## config.mk

```make
export PLATFORM = asap7
export DESIGN_NAME = gpio_loop_tester_flat
export DESIGN_NICKNAME = d
export VERILOG_FILES = /design/src/rtl/gpio_loop_tester_if.sv /design/src/rtl/gpio_loop_tester.sv /design/src/flat_wrapper.sv
export SDC_FILE = /design/constraint.sdc
export NUM_CORES = 1
export LEC_CHECK = 0
export BUFFER_PORTS_ARGS = -buffer_cell BUFx2_ASAP7_75t_R
export CORE_ASPECT_RATIO = 1.75
export CORE_UTILIZATION = 60
export CORNER = BC
export CTS_BUF_LIST = BUFx2_ASAP7_75t_R
export DETAILED_ROUTE_END_ITERATION = 7
export PLACE_DENSITY = 0.8
export SLEW_MARGIN = 25
export SYNTH_ARGS = -nofsm -noshare
export SYNTH_HDL_FRONTEND = slang
export SYNTH_SLANG_ARGS = --single-unit
```

## constraint.sdc

```tcl
# times in ps, capacitances in fF
create_clock -name clk -period 325 [get_ports clk]
set_input_delay 97.5 -clock clk [delete_from_list [all_inputs] [get_ports clk]]
set_output_delay 97.5 -clock clk [all_outputs]
set_load 0.5 [all_outputs]
```

## src/rtl/gpio_loop_tester_if.sv

```systemverilog
// Register-file side of the GPIO loopback tester: run control in, results out.
// The pin-side pattern/loopback buses stay as plain ports on the tester.
interface gpio_loop_tester_if #(
  parameter int WIDTH = 12
);
  localparam int STEP_W = $clog2(2 * WIDTH) + 1;

  logic              start;
  logic [1:0]        mode;
  logic              busy;
  logic              done;
  logic              pass;
  logic [WIDTH-1:0]  fail_mask;
  logic [15:0]       err_count;
  logic              first_fail_valid;
  logic [STEP_W-1:0] first_fail_step;

  modport master (
    output start, mode,
    input  busy, done, pass, fail_mask, err_count, first_fail_valid, first_fail_step
  );

  modport slave (
    input  start, mode,
    output busy, done, pass, fail_mask, err_count, first_fail_valid, first_fail_step
  );
endinterface

```

## src/rtl/gpio_loop_tester.sv

```systemverilog
// Self-running continuity tester for looped-back GPIO pairs: walks a one and/or a
// zero across gp_out, compares the synchronised gp_in and accumulates per-bit failures.
module gpio_loop_tester #(
  parameter int WIDTH       = 12,
  parameter int SETTLE      = 16,
  parameter int SYNC_STAGES = 2
) (
  input  logic              clk,
  input  logic              reset,
  gpio_loop_tester_if.slave ctl,
  output logic [WIDTH-1:0]  gp_out,
  input  logic [WIDTH-1:0]  gp_in
);

  localparam int STEP_W = $clog2(2 * WIDTH) + 1;
  localparam int CNT_W  = $clog2(SETTLE + 2);

  typedef enum logic [1:0] {
    IDLE,
    RUN,
    DONE
  } state_t;

  state_t            state_q, state_d;
  logic [1:0]        mode_q, mode_d;
  logic [STEP_W-1:0] step_q, step_d;
  logic [CNT_W-1:0]  cnt_q, cnt_d;
  logic [WIDTH-1:0]  gp_out_q, gp_out_d;
  logic              busy_q, busy_d;
  logic              done_q, done_d;
  logic              pass_q, pass_d;
  logic [WIDTH-1:0]  fail_mask_q, fail_mask_d;
  logic [15:0]       err_count_q, err_count_d;
  logic              ffv_q, ffv_d;
  logic [STEP_W-1:0] ffs_q, ffs_d;

  logic [WIDTH-1:0]  sync_q [SYNC_STAGES];
  logic [WIDTH-1:0]  gp_sync;
  logic [WIDTH-1:0]  mis;
  logic [STEP_W-1:0] last_step;

  // Walk-1 sets bit s; walk-0 clears it. Steps past WIDTH are the walk-0 half of mode 1x.
  function automatic logic [WIDTH-1:0] pattern(input logic [1:0] m, input logic [STEP_W-1:0] s);
    logic [WIDTH-1:0] one_hot;
    int               bit_idx;
    logic             walk0;
    bit_idx = int'(s);
    walk0   = (m == 2'b01);
    if (bit_idx >= WIDTH) begin
      bit_idx = bit_idx - WIDTH;
      walk0   = 1'b1;
    end
    one_hot    = '0;
    one_hot[0] = 1'b1;
    one_hot    = one_hot << bit_idx;
    return walk0 ? ~one_hot : one_hot;
  endfunction

  // gp_in is asynchronous to clk; only the last stage is ever looked at.
  always_ff @(posedge clk) begin
    if (reset) begin
      for (int i = 0; i < SYNC_STAGES; i++) sync_q[i] <= '0;
    end else begin
      sync_q[0] <= gp_in;
      for (int i = 1; i < SYNC_STAGES; i++) sync_q[i] <= sync_q[i-1];
    end
  end

  assign gp_sync   = sync_q[SYNC_STAGES-1];
  // gp_out_q holds pattern(step_q) for the whole hold window, so it is the compare reference.
  assign mis       = gp_sync ^ gp_out_q;
  assign last_step = mode_q[1] ? STEP_W'(2 * WIDTH - 1) : STEP_W'(WIDTH - 1);

  always_comb begin
    // NOTE: every signal assigned below gets a default first so no path leaves it
    // unassigned; otherwise synthesis would infer a latch to hold the old value.
    state_d     = state_q;
    mode_d      = mode_q;
    step_d      = step_q;
    cnt_d       = cnt_q;
    gp_out_d    = gp_out_q;
    busy_d      = busy_q;
    done_d      = done_q;
    pass_d      = pass_q;
    fail_mask_d = fail_mask_q;
    err_count_d = err_count_q;
    ffv_d       = ffv_q;
    ffs_d       = ffs_q;

    unique case (state_q)
      IDLE, DONE: begin
        gp_out_d = '0;
        busy_d   = 1'b0;
        if (ctl.start) begin
          mode_d      = ctl.mode;
          step_d      = '0;
          cnt_d       = CNT_W'(SETTLE + 1);
          done_d      = 1'b0;
          pass_d      = 1'b0;
          fail_mask_d = '0;
          err_count_d = '0;
          ffv_d       = 1'b0;
          ffs_d       = '0;
          state_d     = RUN;
        end
      end

      RUN: begin
        busy_d = 1'b1;
        if (cnt_q != '0) begin
          // First RUN cycle loads step 0 onto the pins; later ones just hold it.
          cnt_d    = cnt_q - CNT_W'(1);
          gp_out_d = pattern(mode_q, step_q);
        end else begin
          fail_mask_d = fail_mask_q | mis;
          if (mis != '0) begin
            if (err_count_q != 16'hFFFF) err_count_d = err_count_q + 16'd1;
            if (!ffv_q) begin
              ffv_d = 1'b1;
              ffs_d = step_q;
            end
          end
          if (step_q == last_step) begin
            state_d  = DONE;
            busy_d   = 1'b0;
            gp_out_d = '0;
            done_d   = 1'b1;
            pass_d   = (fail_mask_d == '0);
          end else begin
            // Next pattern goes out on this same edge: no idle gap between steps.
            step_d   = step_q + STEP_W'(1);
            cnt_d    = CNT_W'(SETTLE);
            gp_out_d = pattern(mode_q, step_d);
          end
        end
      end

      default: state_d = IDLE;
    endcase
  end

  always_ff @(posedge clk) begin
    if (reset) begin
      state_q     <= IDLE;
      mode_q      <= '0;
      step_q      <= '0;
      cnt_q       <= '0;
      gp_out_q    <= '0;
      busy_q      <= 1'b0;
      done_q      <= 1'b0;
      pass_q      <= 1'b0;
      fail_mask_q <= '0;
      err_count_q <= '0;
      ffv_q       <= 1'b0;
      ffs_q       <= '0;
    end else begin
      state_q     <= state_d;
      mode_q      <= mode_d;
      step_q      <= step_d;
      cnt_q       <= cnt_d;
      gp_out_q    <= gp_out_d;
      busy_q      <= busy_d;
      done_q      <= done_d;
      pass_q      <= pass_d;
      fail_mask_q <= fail_mask_d;
      err_count_q <= err_count_d;
      ffv_q       <= ffv_d;
      ffs_q       <= ffs_d;
    end
  end

  assign gp_out               = gp_out_q;
  assign ctl.busy             = busy_q;
  assign ctl.done             = done_q;
  assign ctl.pass             = pass_q;
  assign ctl.fail_mask        = fail_mask_q;
  assign ctl.err_count        = err_count_q;
  assign ctl.first_fail_valid = ffv_q;
  assign ctl.first_fail_step  = ffs_q;

endmodule
```

## src/flat_wrapper.sv

```systemverilog
// flat-port wrapper written by rule: the top's interface ports become plain ports
module gpio_loop_tester_flat 
#(
  parameter int WIDTH       = 12,
  parameter int SETTLE      = 16,
  parameter int SYNC_STAGES = 2
)
  (clk, reset, gp_out, gp_in, ctl_start, ctl_mode, ctl_busy, ctl_done, ctl_pass, ctl_fail_mask, ctl_err_count, ctl_first_fail_valid, ctl_first_fail_step);
  gpio_loop_tester_if #(.WIDTH(WIDTH)) ctl_i ();
  input  logic clk;
  input  logic reset;
  output logic [WIDTH-1:0] gp_out;
  input  logic [WIDTH-1:0] gp_in;
  input wire logic [$bits(ctl_i.start)-1:0] ctl_start;
  input wire logic [$bits(ctl_i.mode)-1:0] ctl_mode;
  output wire logic [$bits(ctl_i.busy)-1:0] ctl_busy;
  output wire logic [$bits(ctl_i.done)-1:0] ctl_done;
  output wire logic [$bits(ctl_i.pass)-1:0] ctl_pass;
  output wire logic [$bits(ctl_i.fail_mask)-1:0] ctl_fail_mask;
  output wire logic [$bits(ctl_i.err_count)-1:0] ctl_err_count;
  output wire logic [$bits(ctl_i.first_fail_valid)-1:0] ctl_first_fail_valid;
  output wire logic [$bits(ctl_i.first_fail_step)-1:0] ctl_first_fail_step;
  assign ctl_i.start = ctl_start;
  assign ctl_i.mode = ctl_mode;
  assign ctl_busy = ctl_i.busy;
  assign ctl_done = ctl_i.done;
  assign ctl_pass = ctl_i.pass;
  assign ctl_fail_mask = ctl_i.fail_mask;
  assign ctl_err_count = ctl_i.err_count;
  assign ctl_first_fail_valid = ctl_i.first_fail_valid;
  assign ctl_first_fail_step = ctl_i.first_fail_step;
  gpio_loop_tester #(.WIDTH(WIDTH), .SETTLE(SETTLE), .SYNC_STAGES(SYNC_STAGES)) u_core (.clk(clk), .reset(reset), .ctl(ctl_i), .gp_out(gp_out), .gp_in(gp_in));
endmodule
```

# [Word-level counts from Yosys, hierarchy flattened]
# Memories as Yosys holds them, arrays and structs flattened.
# Index checks and enable logic that the tools add are counted.
[word_totals] ff_bits=65 mem_bits_rw=24 input_bits=17 output_inout_bits=50 word_cells=118 memories=1
[memory_table] memory="u_core.sync_q" words=2 word_bits=12 read_ports=2 rd_clocked_by_memory_dff=0 wr=2 line="gpio_loop_tester.sv:37" source="logic [WIDTH-1:0] sync_q [SYNC_STAGES];"
[op_classes] n_addsub=5 magnitude_cmp=2 n_eq_ne=13 shift=2 muxes=62 bitwise=6 reduce_logical=15
[op_table] cell="32-bit two-way mux" n=7
[op_table] cell="12-bit two-way mux" n=8
[op_table] cell="16-bit two-way mux" n=4
[op_table] cell="1-bit by 32-bit left shift with 12-bit output, first input constant" n=2
[op_table] cell="12-bit case mux with 2 select lines" n=2
[op_table] cell="6-bit two-way mux" n=6
[op_table] cell="16-bit case mux with 2 select lines" n=1
[op_table] cell="12-bit NOT" n=2
[op_table] cell="6-bit case mux with 2 select lines" n=2
[op_table] cell="5-bit two-way mux" n=4
[op_table] cell="1-bit two-way mux" n=19
[op_table] cell="16-bit by 1-bit adder with 16-bit output, second input constant" n=1
[op_table] cell="16-bit != test, second input constant" n=1
[op_table] cell="6-bit by 4-bit subtractor with 7-bit output, second input constant" n=2
[op_table] cell="6-bit by 4-bit >= comparator with 1-bit output, second input constant" n=2
[op_table] cell="12-bit logical NOT" n=1
[op_table] cell="12-bit bitwise OR" n=1
[op_table] cell="4-bit AND reduction" n=3
[op_table] cell="12-bit nonzero test" n=1
[op_table] cell="12-bit XOR" n=1
[op_table] cell="5-bit case mux with 2 select lines" n=1
[op_table] cell="5-bit AND reduction" n=2
[op_table] cell="3-bit AND reduction" n=3
[op_table] cell="2-bit != test, second input constant" n=4
[op_table] cell="other kinds (16)" n=25

# [Logic depth before layout (Yosys ltp)]
# Gate-level depths: netlist (run 1).
[logic_depth] depth_word=12 ltp_mapped=9 ltp_nobuf=6

# [Worst setup path before layout (run 1)]
# No wires, ideal clock.
[synth_path] path_type="input port to flip-flop" from="input ctl_start" to="register u_core.err_count_q[14] (netlist: u_core.ctl.err_count[14])" setup_time_ps=10.1 arrival_ps=239.2 t_required_ps=314.9 slack_ps=75.7 path_stages=7 path_buffers=2 path_cell_list="NAND2x1 OA21x2 BUFx6f AO21x2 BUFx6f OR5x1 OA211x2"
[synth_via] elab_chain_cells=2
[synth_rtl] item="from (decl)" line="flat_wrapper.sv:14" source="input wire logic [$bits(ctl_i.start)-1:0] ctl_start;"
[synth_rtl] item="2-bit != test (no source line)"
[synth_rtl] item="5-bit AND reduction (no source line)"
[synth_rtl] item="to (signal assigned)" line="gpio_loop_tester.sv:166" source="err_count_q <= err_count_d;"
[synth_rtl] item="to (decl)" line="gpio_loop_tester.sv:33" source="logic [15:0] err_count_q, err_count_d;"
# No other way between the ends.
# A chain may end at the register's enable or synchronous reset.

# [Final worst setup path (run 1)]
[layout_path] from="register u_core.step_q[0]" to="register u_core.step_q[4]"
[layout_via] elab_chain_cells=4 word_cells_on_any_way=7 classes_between="add/sub (1); eq/ne (2); mux (3); reduce/logical (1)"
[layout_rtl] item="from (decl)" line="gpio_loop_tester.sv:26" source="logic [STEP_W-1:0] step_q, step_d;"
[layout_rtl] item="from (signal assigned)" line="gpio_loop_tester.sv:159" source="step_q <= step_d;"
[layout_rtl] item="6-bit by 1-bit adder with 6-bit output" line="gpio_loop_tester.sv:131" source="step_d = step_q + STEP_W'(1);"
[layout_rtl] item="6-bit two-way mux" line="gpio_loop_tester.sv:123" source="if (step_q == last_step) begin"
[layout_rtl] item="6-bit two-way mux" line="gpio_loop_tester.sv:110" source="if (cnt_q != '0) begin"
[layout_rtl] item="6-bit case mux with 2 select lines" line="gpio_loop_tester.sv:90" source="unique case (state_q)"
# Parallel ways exist; a longest one is shown, timed or not. The select of a mux whose other input is x is not followed.

==> impl_results.md, run 1 <==
* YS warnings at 1
* FP Rows at roughly 50
* WS Path Type: reg -> reg
* Most frequent CP cell: NOR2x1
* GRT overflow at 0
* # diodes at 0
* Die W at just over 10 µm
* Buffers plus inverters on the worst setup path at 0
* Die ar. at ~160 µm²
* Setup TNS at 0 ps
* Share of cells above drive strength 1 at between 30% and 40%
* Syn_nets at approximately 550
* Top FF cell, synth: DFFHQNx1
* Setup bufs post-CTS at 0
* FF+latch count, synth at ~90
* Via count of the first global-routing pass at ~4600
* Worst setup path start: u_core.step_q[0]$_SDFFE_PP0P_
* Leakage Power at slightly below 50 nW
* Post-synth ARST share at 0%
* Core area at ~110 µm²
* Peak Freq at about 3800 MHz
* Combinational group share of total power at between 20 and 25%
* Clock buffer count from CTS at 9
* Layout area overhead at 10.07%
* Setup-failing EPs final at 0
* Worst path slowest cell: DFFHQNx1
* Final Hold Fails at 0
* Startpoint types: register
* Worst-margin pin slew at 80.39 ps
* Drt drc at 0
* Utilization after layout at between 60% and 70%
* Reg-to-Reg Start: u_core.step_q[0]$_SDFFE_PP0P_
* I/O pin cnt at 67
* Clock Latency Late Sink at 50 ps
* Register area share after synthesis at between 30% and 40%
* Largest net degree at the start of global routing at 42
* Min cycle time layout at ~260 ps
* R2R depth at 6
* Stages on worst setup path at 6
* Worst Hold Launch: u_core.sync_q[0][2]$_SDFF_PP0_
* Routability cong. at about 0.54
* PwrDens at 11020 nW/µm²
* Clock share of power at 24.7%
* CP Capture Type: register
* Clock root buffer: BUFx2
* WP data required at between 300 and 400 ps
* Rel. slew slack at between 70% and 80%
* DP HPWL at ~1.0 mm
* WHS Path Cells at 1
* Count of cell types in the netlist at roughly 40
* Cell family contributing the most delay on the critical path: simple AND/OR/NAND/NOR gates
* Vias at just under 5000
* Pins Over Slew Limit at 0
* CTS tree: done
* Post-Route WL at between 1 and 1.5 mm
* DRT antenna net count at 0
* Tcrit/Tclk final at 80.50%
* Net Sw Frac at 30.99%
* Internal at roughly 570 µW
* Sequential share of power at between 50% and 60%
* CTS HTree Levels at 3
* Reg clk slew, reported paths at 34 ps
* Post-synthesis cell count at approximately 540
* RSZ-0062 raised after global routing: false
* Worst min-delay path class: reg -> reg
* CP Cell Sequence: NOR2x1 -> AND5x1 -> OR3x1 -> NOR2x1 -> AND3x1 -> OA21x2
* First-pass GRT wire length at 2.117 mm
* Cts repair resizes at 0
* Post-DR vias/cell at around 7
* M4 WL at around 89 µm
* Mapped Area at roughly 70 µm²
* PortBufs at 66
* DRT iter0 DRCs at between 150 and 200
* Worst path max stage delay at ~72 ps
* Clk sink count at roughly 90
* DR WL M3 at ~750 µm
* VDD IR-drop max at 2.841 mV
* Die Y at 16.10 µm
* Final net count at 603
* Gr usage total at between 10% and 20%
* Final hold slack at roughly 31 ps
* P_sw at 256.2 µW
* Status: finished, final reports clean
* Hold buffers post-CTS at 0
* Crit path arrival time at 303 ps
* Clock Skew at a little over 5 ps
* M2 wire length at ~430 µm
* Max Cap Viol at 0
* Initial Util at between 60% and 70%
* DRT Pass-1 Iters at 4
* CTS Buffer Depth at 2
* Maximum net fanout on the critical path at 11
* Syn Area/Cell at ~0.13 µm²
* DR WL/cell at 1.898 µm
[layout make-up]
type	count	area, µm²
multi-input combinational	347	36.52
fill	617	35.02
sequential	89	25.95
timing repair buffer	72	5.395
tap	102	2.974
inverter	67	2.945
clock buffer	9	0.6561
clock inverter	7	0.5832
[registers in the layout (all words and copies together) (netlist names)]
| register | count |
|---|---|
| u_core.sync_q | 24 |
| u_core.ctl.err_count | 16 |
| u_core.ctl.fail_mask | 12 |
| u_core.gp_out | 12 |
| u_core.ctl.first_fail_step | 6 |
| u_core.step_q | 6 |
| u_core.cnt_q | 5 |
| u_core.mode_q | 2 |
| u_core.state_q | 2 |
| u_core.ctl.busy | 1 |
| u_core.ctl.done | 1 |
| u_core.ctl.first_fail_valid | 1 |
| u_core.ctl.pass | 1 |
[layout by cell type, fill, tap and decap left out, drive strengths merged]
cell / count
OAI21: 6
XNOR2: 29
OAI22: 1
AO32: 14
OA211: 17
DFFHQN: 89
AND3: 24
AND5: 8
NOR3: 1
AND4: 9
AOI21: 10
OR5: 4
NAND2: 22
AO33: 1
BUF: 81
OR2: 14
AND2: 30
AOI211: 3
OA21: 31
XOR2: 4
INV: 74
OR4: 7
AO21: 33
NAND3: 1
NOR2: 47
OR3: 23
AO221: 8
[through the flow]
step	cells	setup WS, ps	power (mW)	area [µm²]
floorplan	535	75.68	0.6172	68.16
global placement	677	44.69	0.6347	73.79
detailed placement	677	38.77	0.6366	73.79
CTS	693	66.94	0.8282	75.03
global route	693	57.02	0.8469	75.03
finish	693	63.37	0.8264	75.03
[worst paths after layout]
kind                            slack [ps]                         endpoint
worst max-delay path                    63    u_core.step_q[4]$_SDFFE_PP0P_
worst min-delay path                    31  u_core.sync_q[0][14]$_SDFF_PP0_
worst max register to register          63    u_core.step_q[4]$_SDFFE_PP0P_
worst min register to register          31  u_core.sync_q[0][14]$_SDFF_PP0_
[routing by layer]
| layer | global-route usage (%) | vias to the layer above | share of wire, % |
|---|---|---|---|
| M7 | 0 | - | 0 |
| M1 | - | 1919 | - |
| M4 | 2.143 | 51 | 6.8 |
| M2 | 19.18 | 2596 | 33 |
| M3 | 23.55 | 276 | 57 |
| M6 | 0 | 0 | 0 |
| M5 | 3.160 | 0 | 3.4 |
[synthesized netlist by cell type, types with 2 or more instances]
cell / instances / area (µm²)
AND2x2: 30 / 2.624
AND3x1: 23 / 2.012
AND4x1: 7 / 0.7144
AND4x2: 2 / 0.2333
AND5x1: 8 / 0.9331
AO21x1: 32 / 2.799
AO221x1: 8 / 1.166
AO32x1: 14 / 1.633
AOI211x1: 3 / 0.5249
AOI21x1: 10 / 1.166
BUFx2: 24 / 1.750
BUFx3: 2 / 0.1750
BUFx4f: 2 / 0.2333
BUFx6f: 4 / 0.5832
DFFHQNx1: 89 / 25.95
INVx1: 66 / 2.887
NAND2x1: 22 / 1.925
NOR2x1: 46 / 4.024
OA211x2: 17 / 1.983
OA21x2: 31 / 3.164
OAI21x1: 6 / 0.6998
OR2x2: 11 / 0.9623
OR2x4: 2 / 0.2333
OR3x1: 20 / 1.750
OR3x2: 2 / 0.2041
OR4x1: 7 / 0.7144
OR5x1: 3 / 0.3499
XNOR2x2: 28 / 4.491
XOR2x2: 4 / 0.6415
[cells by family (layout without fill, tap and decap cells)]
logic type / Yosys count / after routing / share of synthesized area (%)
AO/OA/AOI/OAI: 124 / 124 / 19.85
XOR/XNOR: 33 / 33 / 7.786
buffers and inverters: 99 / 155 / 8.342
flip-flops: 89 / 89 / 38.07
AND/OR/NAND/NOR: 190 / 190 / 25.95
[power groups by stage]
| stage | clock (mW) | combinational, mW | sequential, mW |
|---|---|---|---|
| 6_report | 0.205 | 0.178 | 0.444 |
| 5_1_grt | 0.217 | 0.185 | 0.445 |
| 3_3_place_gp | 0 | 0.175 | 0.460 |
| 4_1_cts | 0.207 | 0.177 | 0.444 |
| 3_5_place_dp | 0 | 0.177 | 0.460 |
| 2_1_floorplan | 0 | 0.162 | 0.455 |
Note: power is estimated with default switching activity, not from simulation.
==> run 2: changes to the inputs <==
--- a/config.mk
+++ b/config.mk
@@ -5,13 +5,14 @@
 export SDC_FILE = /design/constraint.sdc
 export NUM_CORES = 1
 export LEC_CHECK = 0
+export ABC_AREA = 1
 export BUFFER_PORTS_ARGS = -buffer_cell BUFx2_ASAP7_75t_R
 export CORE_ASPECT_RATIO = 1.75
-export CORE_UTILIZATION = 60
+export CORE_UTILIZATION = 55
 export CORNER = BC
 export CTS_BUF_LIST = BUFx2_ASAP7_75t_R
 export DETAILED_ROUTE_END_ITERATION = 7
-export PLACE_DENSITY = 0.8
+export PLACE_DENSITY = 0.76
 export SLEW_MARGIN = 25
 export SYNTH_ARGS = -nofsm -noshare
 export SYNTH_HDL_FRONTEND = slang
==> constraint.sdc (replaced) <==
# times in ps, capacitances in fF
create_clock -name clk -period 240 [get_ports clk]
set_input_delay 72 -clock clk [delete_from_list [all_inputs] [get_ports clk]]
set_output_delay 72 -clock clk [all_outputs]
set_load 0.5 [all_outputs]
==> run 2 against run 1 <==
  * Clock power up 50%
  * Synthesized area up 11%
  * Utilization is 3.2 points lower
  * Combinational power is 98% higher
  * Critical path type unchanged
  * Highest routed layer unchanged
==> impl_results.md, run 2 <==
* Final Hold Fails at 0
* Placed Area at roughly 85 µm²
* Core area at between 100 and 150 µm²
* Post-synthesis cell count at just over 600
* DR WL/cell at roughly 1.7 µm
* Syn Area/Cell at between 0.1 and 0.15 µm²
* Hold EP: u_core.sync_q[0][2]$_SDFF_PP0_
* Worst R2R Setup Slack at ~5.6 ps
* Worst min-delay path class: in -> reg
* Final net count at 736
* Max Cap Viol at 0
* Leakage Power at around 57 nW
* Cell taking the most area after synthesis: DFFHQNx1
* Commonest non-fill, non-tap cell in the layout: DFFHQNx1
* Worst Hold Launch: gp_in[2]
* Post-DR vias/cell at between 6 and 7
* FP Rows at 57
* WP data required at ~280 ps
* YS warnings at 1
* Drt drc at 0
* PwrDens at ~14000 nW/µm²
* Clock buffer count from CTS at 9
* Biggest register: u_core.sync_q
* Yosys top cell area share at about a third
* R2R depth at 11
* Largest net degree at the start of global routing at 27
* Post-synth ARST share at 0%
* Die ar. at 190.9 µm²
* Vias at slightly above 5000
* Reg clk slew, reported paths at 37 ps
* CTS tree: done
* Startpoint types: register
* Status: finished, final reports clean
* Gr usage total at 9.326%
* Cell family contributing the most delay on the critical path: simple AND/OR/NAND/NOR gates
* Mapped Area at 75.95 µm²
* Via count of the first global-routing pass at 4992
* Clk sink count at just under 90
* Final hold slack at 28.51 ps
* I/O pin cnt at between 60 and 70
* CP Capture Type: register
* Reg-to-Reg End: u_core.cnt_q[4]$_SDFFE_PP0P_
* CP Cell Sequence: BUFx6f -> INVx3 -> NOR2x1 -> AO21x1 -> AND3x1 -> NAND2x1 -> INVx1 -> AO21x1 -> NAND2x2 -> AND2x2 -> OA21x2
* Maximum net fanout on the critical path at 7
* Count of cell types in the netlist at 36
* Peak Freq at between 4000 and 5000 MHz
* Worst slack, placed at between 1.5 and 2 ps
* Max reg flops at 24
* Most frequent cells in the layout: DFFHQNx1 (85), NAND2x1 (77), BUFx2 (75)
* Pins Over Slew Limit at 0
* Clock Latency Late Sink at 52 ps
* Register area share after synthesis at about a third
* Worst path max stage delay at 57 ps
* Tcrit/Tclk final at approximately 98%
* Layout area overhead at 16.66%
* Synth area leaders: DFFHQNx1 (34%), NAND2x1 (9.0%), NOR2x1 (8.3%)
* Min cycle time layout at roughly 230 ps
* WS Path Type: reg -> reg
* Clock Skew at between 5 and 6 ps
* Syn_nets at about 630
* Clock root buffer: BUFx2
* GRT busiest layer: M3
* Die W at roughly 11 µm
* Initial Util at between 50% and 60%
* M2 usage at around 16%
* Crit path arrival time at between 200 and 300 ps
* Most frequent CP cell: AO21x1
* DRT iter0 DRCs at around 120
* DP HPWL at 1.150 mm
* Die Y at 17.54 µm
* CTS Buffer Depth at 2
* Reg-to-Reg Start: u_core.step_q[3]$_SDFFE_PP0P_
* Setup-failing EPs final at 0
* VDD IR-drop max at ~4.8 mV
* Utilization after layout at approximately two thirds
* Setup ws final at 5.634 ps
* DRT Pass-1 Iters at 2
* Buffers plus inverters on the worst setup path at 3
* Worst path slowest cell: DFFHQNx2
* Count leader, synth: DFFHQNx1
* Design area at 88.60 µm²
* Post-Route WL at around 1.4 mm
* Routability cong. at about 0.57
* Setup TNS at 0 ps
* Share of cells above drive strength 1 at 34.94%
* M3 Resource Use GR at a little under a quarter
* PortBufs at 66
* WHS Path Cells at 2
* Rel. slew slack at around 68%
* DRT antenna net count at 0
* Grt M4 use at under 10%
* Fillers at ~740
* Worst-margin pin slew at around 100 ps
* Register area at 26.01 µm²
* GRT overflow at 0
* CTS HTree Levels at 3
* RSZ-0062 raised after global routing: true
* # diodes at 0
* FF+latch count, synth at 89
* Area of the multi-input gates at about 44 µm²
* First-pass GRT wire length at 2.294 mm
* Top FF cell, synth: DFFHQNx1
* Hold buffers post-CTS at 0
* Most instantiated cells after synthesis: DFFHQNx1 (89), NAND2x1 (78), INVx1 (74)
run 2: cell count changes after synthesis, sizes merged, moves of 21 or more:
cell,change
OR3,-21
NOR2,+39
XNOR2,-24
NAND2,+60
AOI21,+41
OAI21,+28
run 2: logic make-up (layout without fill, tap and decap cells):
logic type             count (synthesis)  in the layout  synth area share [%]
XOR/XNOR                              25             25                 5.337
buffers and inverters                112            219                 8.332
AND/OR/NAND/NOR                      250            250                 32.19
AO/OA/AOI/OAI                        141            141                 19.97
flip-flops                            89             89                 34.17
run 2: metal layers:
metal / vias to the layer above / part of all wire (%) / routed length [µm]
M7: - / 0 / 0
M6: 0 / 0 / 0
M5: 0 / 2.6 / 36
M4: 41 / 5.1 / 72
M3: 191 / 60 / 847
M2: 2697 / 32 / 453
M1: 2139 / - / -
run 2: what timing repair did:
item / 4_1_cts / 5_1_grt
cloned: 0 / 1
resized for setup: 2 / 9
setup buffers: 0 / 19
endpoints found under the setup margin: 5 / 23
pin swaps: 0 / 11
endpoints found under the hold margin: 0 / 0
run 2: layout make-up:
cell class	instances	share of cell area, %
Inverter	85	4.476
Multi-Input combinational cell	416	49.38
Timing Repair Buffer	118	10.96
Tap cell	114	3.752
Clock inverter	7	1.333
Clock buffer	9	0.7405
Sequential cell	89	29.36
run 2: worst max path at each step:
| stage | startpoint | to | slack [ps] | cells after the start |
|---|---|---|---|---|
| global placement | ctl_start | u_core.ctl.first_fail_step[2]$_SDFFE_PP0P_ | 5 | 8 |
| floorplan | u_core.ctl.err_count[0]$_SDFFE_PP0P_ | u_core.ctl.err_count[9]$_SDFFE_PP0P_ | 2 | 11 |
| CTS | u_core.step_q[3]$_SDFFE_PP0P_ | u_core.cnt_q[4]$_SDFFE_PP0P_ | 0.1 | 11 |
| detailed placement | ctl_start | u_core.ctl.first_fail_step[5]$_SDFFE_PP0P_ | 2 | 8 |
| finish | u_core.step_q[3]$_SDFFE_PP0P_ | u_core.cnt_q[4]$_SDFFE_PP0P_ | 6 | 11 |
| global route | u_core.step_q[3]$_SDFFE_PP0P_ | u_core.gp_out[1]$_SDFFE_PP0P_ | -3 | 12 |
run 2: report_power, final:
group	total [mW]	switching, mW	internal, mW
Sequential	0.614	0.0208	0.593
Clock	0.308	0.227	0.0808
Combinational	0.352	0.197	0.155
Total	1.27	0.445	0.829
run 2: stage by stage:
step,instances,total power [mW]
floorplan,617,0.9042
global placement,802,0.9564
detailed placement,802,0.9601
CTS,818,1.251
global route,838,1.308
finish,838,1.274
==> run 3: changes to the inputs <==
--- a/config.mk
+++ b/config.mk
@@ -8,11 +8,11 @@
 export ABC_AREA = 1
 export BUFFER_PORTS_ARGS = -buffer_cell BUFx2_ASAP7_75t_R
 export CORE_ASPECT_RATIO = 1.75
-export CORE_UTILIZATION = 55
+export CORE_UTILIZATION = 31
 export CORNER = BC
 export CTS_BUF_LIST = BUFx2_ASAP7_75t_R
 export DETAILED_ROUTE_END_ITERATION = 7
-export PLACE_DENSITY = 0.76
+export PLACE_DENSITY = 0.47
 export SLEW_MARGIN = 25
 export SYNTH_ARGS = -nofsm -noshare
 export SYNTH_HDL_FRONTEND = slang
==> run 3 against run 2 <==
  * Sequential power hardly changed
  * Flip-flop and latch count did not move
  * Clock power fell by 10%
  * Worst setup slack gained 1.4 ps
  * Critical path depth grew 1
  * First-iteration DRC count decreased by 43%
==> impl_results.md, run 3 (synthesis results as in run 2) <==
* Clock Skew at ~5.4 ps
* Min cycle time layout at around 230 ps
* Design area at 87.93 µm²
* Commonest non-fill, non-tap cell in the layout: DFFHQNx1
* Most frequent cells in the layout: DFFHQNx1 (86), NAND2x1 (77), BUFx2 (75)
* Worst path slowest cell: DFFHQNx2
* Final net count at a little over 700
* Final Hold Fails at 0
* Worst R2R Setup Slack at around 7.0 ps
* Final non-filler cell total at ~860
* DRT Pass-1 Iters at 3
* Clk sink count at 89
* Biggest register: u_core.sync_q
* Routability cong. at roughly 0.53
* Max Cap Viol at 0
* Worst-margin pin slew at between 100 and 150 ps
* Maximum net fanout on the critical path at 10
* Largest net degree at the start of global routing at 28
* CTS HTree Levels at 3
* WS Path Type: reg -> reg
* Post-Place Cells at around 850
* Setup-failing EPs final at 0
* GRT overflow at 0
* CP Cell Sequence: BUFx3 -> INVx2 -> NOR2x1 -> AO21x1 -> AND3x1 -> NAND2x1 -> INVx1 -> AO21x1 -> NAND2x2 -> BUFx3 -> NOR2x1 -> OA21x2
* Max reg flops at 24
* Initial Util at a little under a third
* DRT antenna net count at 0
* Drt drc at 0
* Clock buffer count from CTS at 9
* Peak Freq at 4293 MHz
* Die ar. at roughly 310 µm²
* Leakage Power at roughly 56 nW
* Hold EP: u_core.sync_q[0][6]$_SDFF_PP0_
* Worst Hold Launch: gp_in[6]
* Reg-to-Reg End: u_core.cnt_q[4]$_SDFFE_PP0P_
* First-pass GRT wire length at between 2 and 3 mm
* Final hold slack at between 20 and 30 ps
* Startpoint types: register
* Post-Route WL at about 1.6 mm
* Worst path max stage delay at 56 ps
* Hold buffers post-CTS at 0
* Pins Over Slew Limit at 0
* Core area at roughly 240 µm²
* DRT iter0 DRCs at 67
* Worst slack, placed at roughly 3.8 ps
* Vias at slightly below 5000
* WP data required at a little under 300 ps
* Worst min-delay path class: in -> reg
* VDD IR-drop max at 3.261 mV
* Die Y at between 20 and 25 µm
* Post-layout power at 1.223 mW
* Share of cells above drive strength 1 at around 34%
* WHS Path Cells at 2
* CTS tree: done
* Post-DR vias/cell at about 5.7
* FP Rows at 76
* Buffers plus inverters on the worst setup path at 4
* Via count of the first global-routing pass at about 5100
* Reg-to-Reg Start: u_core.step_q[3]$_SDFFE_PP0P_
* Crit path arrival time at 286 ps
* CP Capture Type: register
* Layout area overhead at 15.78%
* PwrDens at ~14000 nW/µm²
* Tcrit/Tclk final at 97.07%
* PortBufs at 66
* Setup ws final at between 7 and 8 ps
* DP HPWL at 1.335 mm
* Reg clk slew, reported paths at about 33 ps
* R2R depth at 12
* CTS Buffer Depth at 2
* Utilization after layout at roughly 36%
* I/O pin cnt at 67
* # diodes at 0
* DR WL/cell at about 1.9 µm
* Clock root buffer: BUFx2
* Die W at 13.83 µm
* Placed Area at about 86 µm²
* Gr usage total at 6.639%
* Rel. slew slack at around two thirds
* Setup TNS at 0 ps
* Status: finished, final reports clean
* Cell family contributing the most delay on the critical path: simple AND/OR/NAND/NOR gates
* Clock Latency Late Sink at between 50 and 60 ps
run 3: cell types whose count changed in the layout (fill, tap and decap cells not counted), moves of 2 or more:
cell and delta:
INVx3 -2, INVx2 +4, INVx4 +3, AND3x2 -2, BUFx3 -11, AND3x1 +2, INVx5 -2
run 3: worst max-delay path by stage:
| stage | start | endpoint | slack (ps) | cells after the start |
|---|---|---|---|---|
| global route | u_core.step_q[3]$_SDFFE_PP0P_ | u_core.cnt_q[4]$_SDFFE_PP0P_ | -0.2 | 12 |
| detailed placement | u_core.step_q[3]$_SDFFE_PP0P_ | u_core.cnt_q[4]$_SDFFE_PP0P_ | 4 | 11 |
| finish | u_core.step_q[3]$_SDFFE_PP0P_ | u_core.cnt_q[4]$_SDFFE_PP0P_ | 7 | 12 |
| CTS | u_core.step_q[3]$_SDFFE_PP0P_ | u_core.cnt_q[4]$_SDFFE_PP0P_ | 3 | 11 |
| global placement | u_core.step_q[3]$_SDFFE_PP0P_ | u_core.cnt_q[4]$_SDFFE_PP0P_ | 7 | 11 |
| floorplan | u_core.ctl.err_count[0]$_SDFFE_PP0P_ | u_core.ctl.err_count[9]$_SDFFE_PP0P_ | 2 | 11 |
run 3: layer usage:
layer	track usage [%]	wire length, µm	vias up
M3	16.16	945	129
M1	-	-	2115
M5	2.050	42	0
M4	1.823	74	35
M7	0	0	-
M2	11.77	556	2642
M6	0	0	0
run 3: cell type report:
cell class                      instances  area (µm²)
Sequential cell                        89       26.00
Multi-Input combinational cell        416       43.74
Fill cell                            1229       153.6
Timing Repair Buffer                  106       8.602
Tap cell                              152       4.432
Clock buffer                            9      0.6561
Inverter                               85       3.951
Clock inverter                          7      0.5540
run 3: report_power, final:
part           internal, mW  switching, mW
Clock                0.0681          0.208
Sequential            0.592         0.0209
Combinational         0.140          0.193
run 3: what timing repair did:
action	CTS	global route
resized for setup	0	5
setup endpoints to repair	0	14
setup buffers	0	3
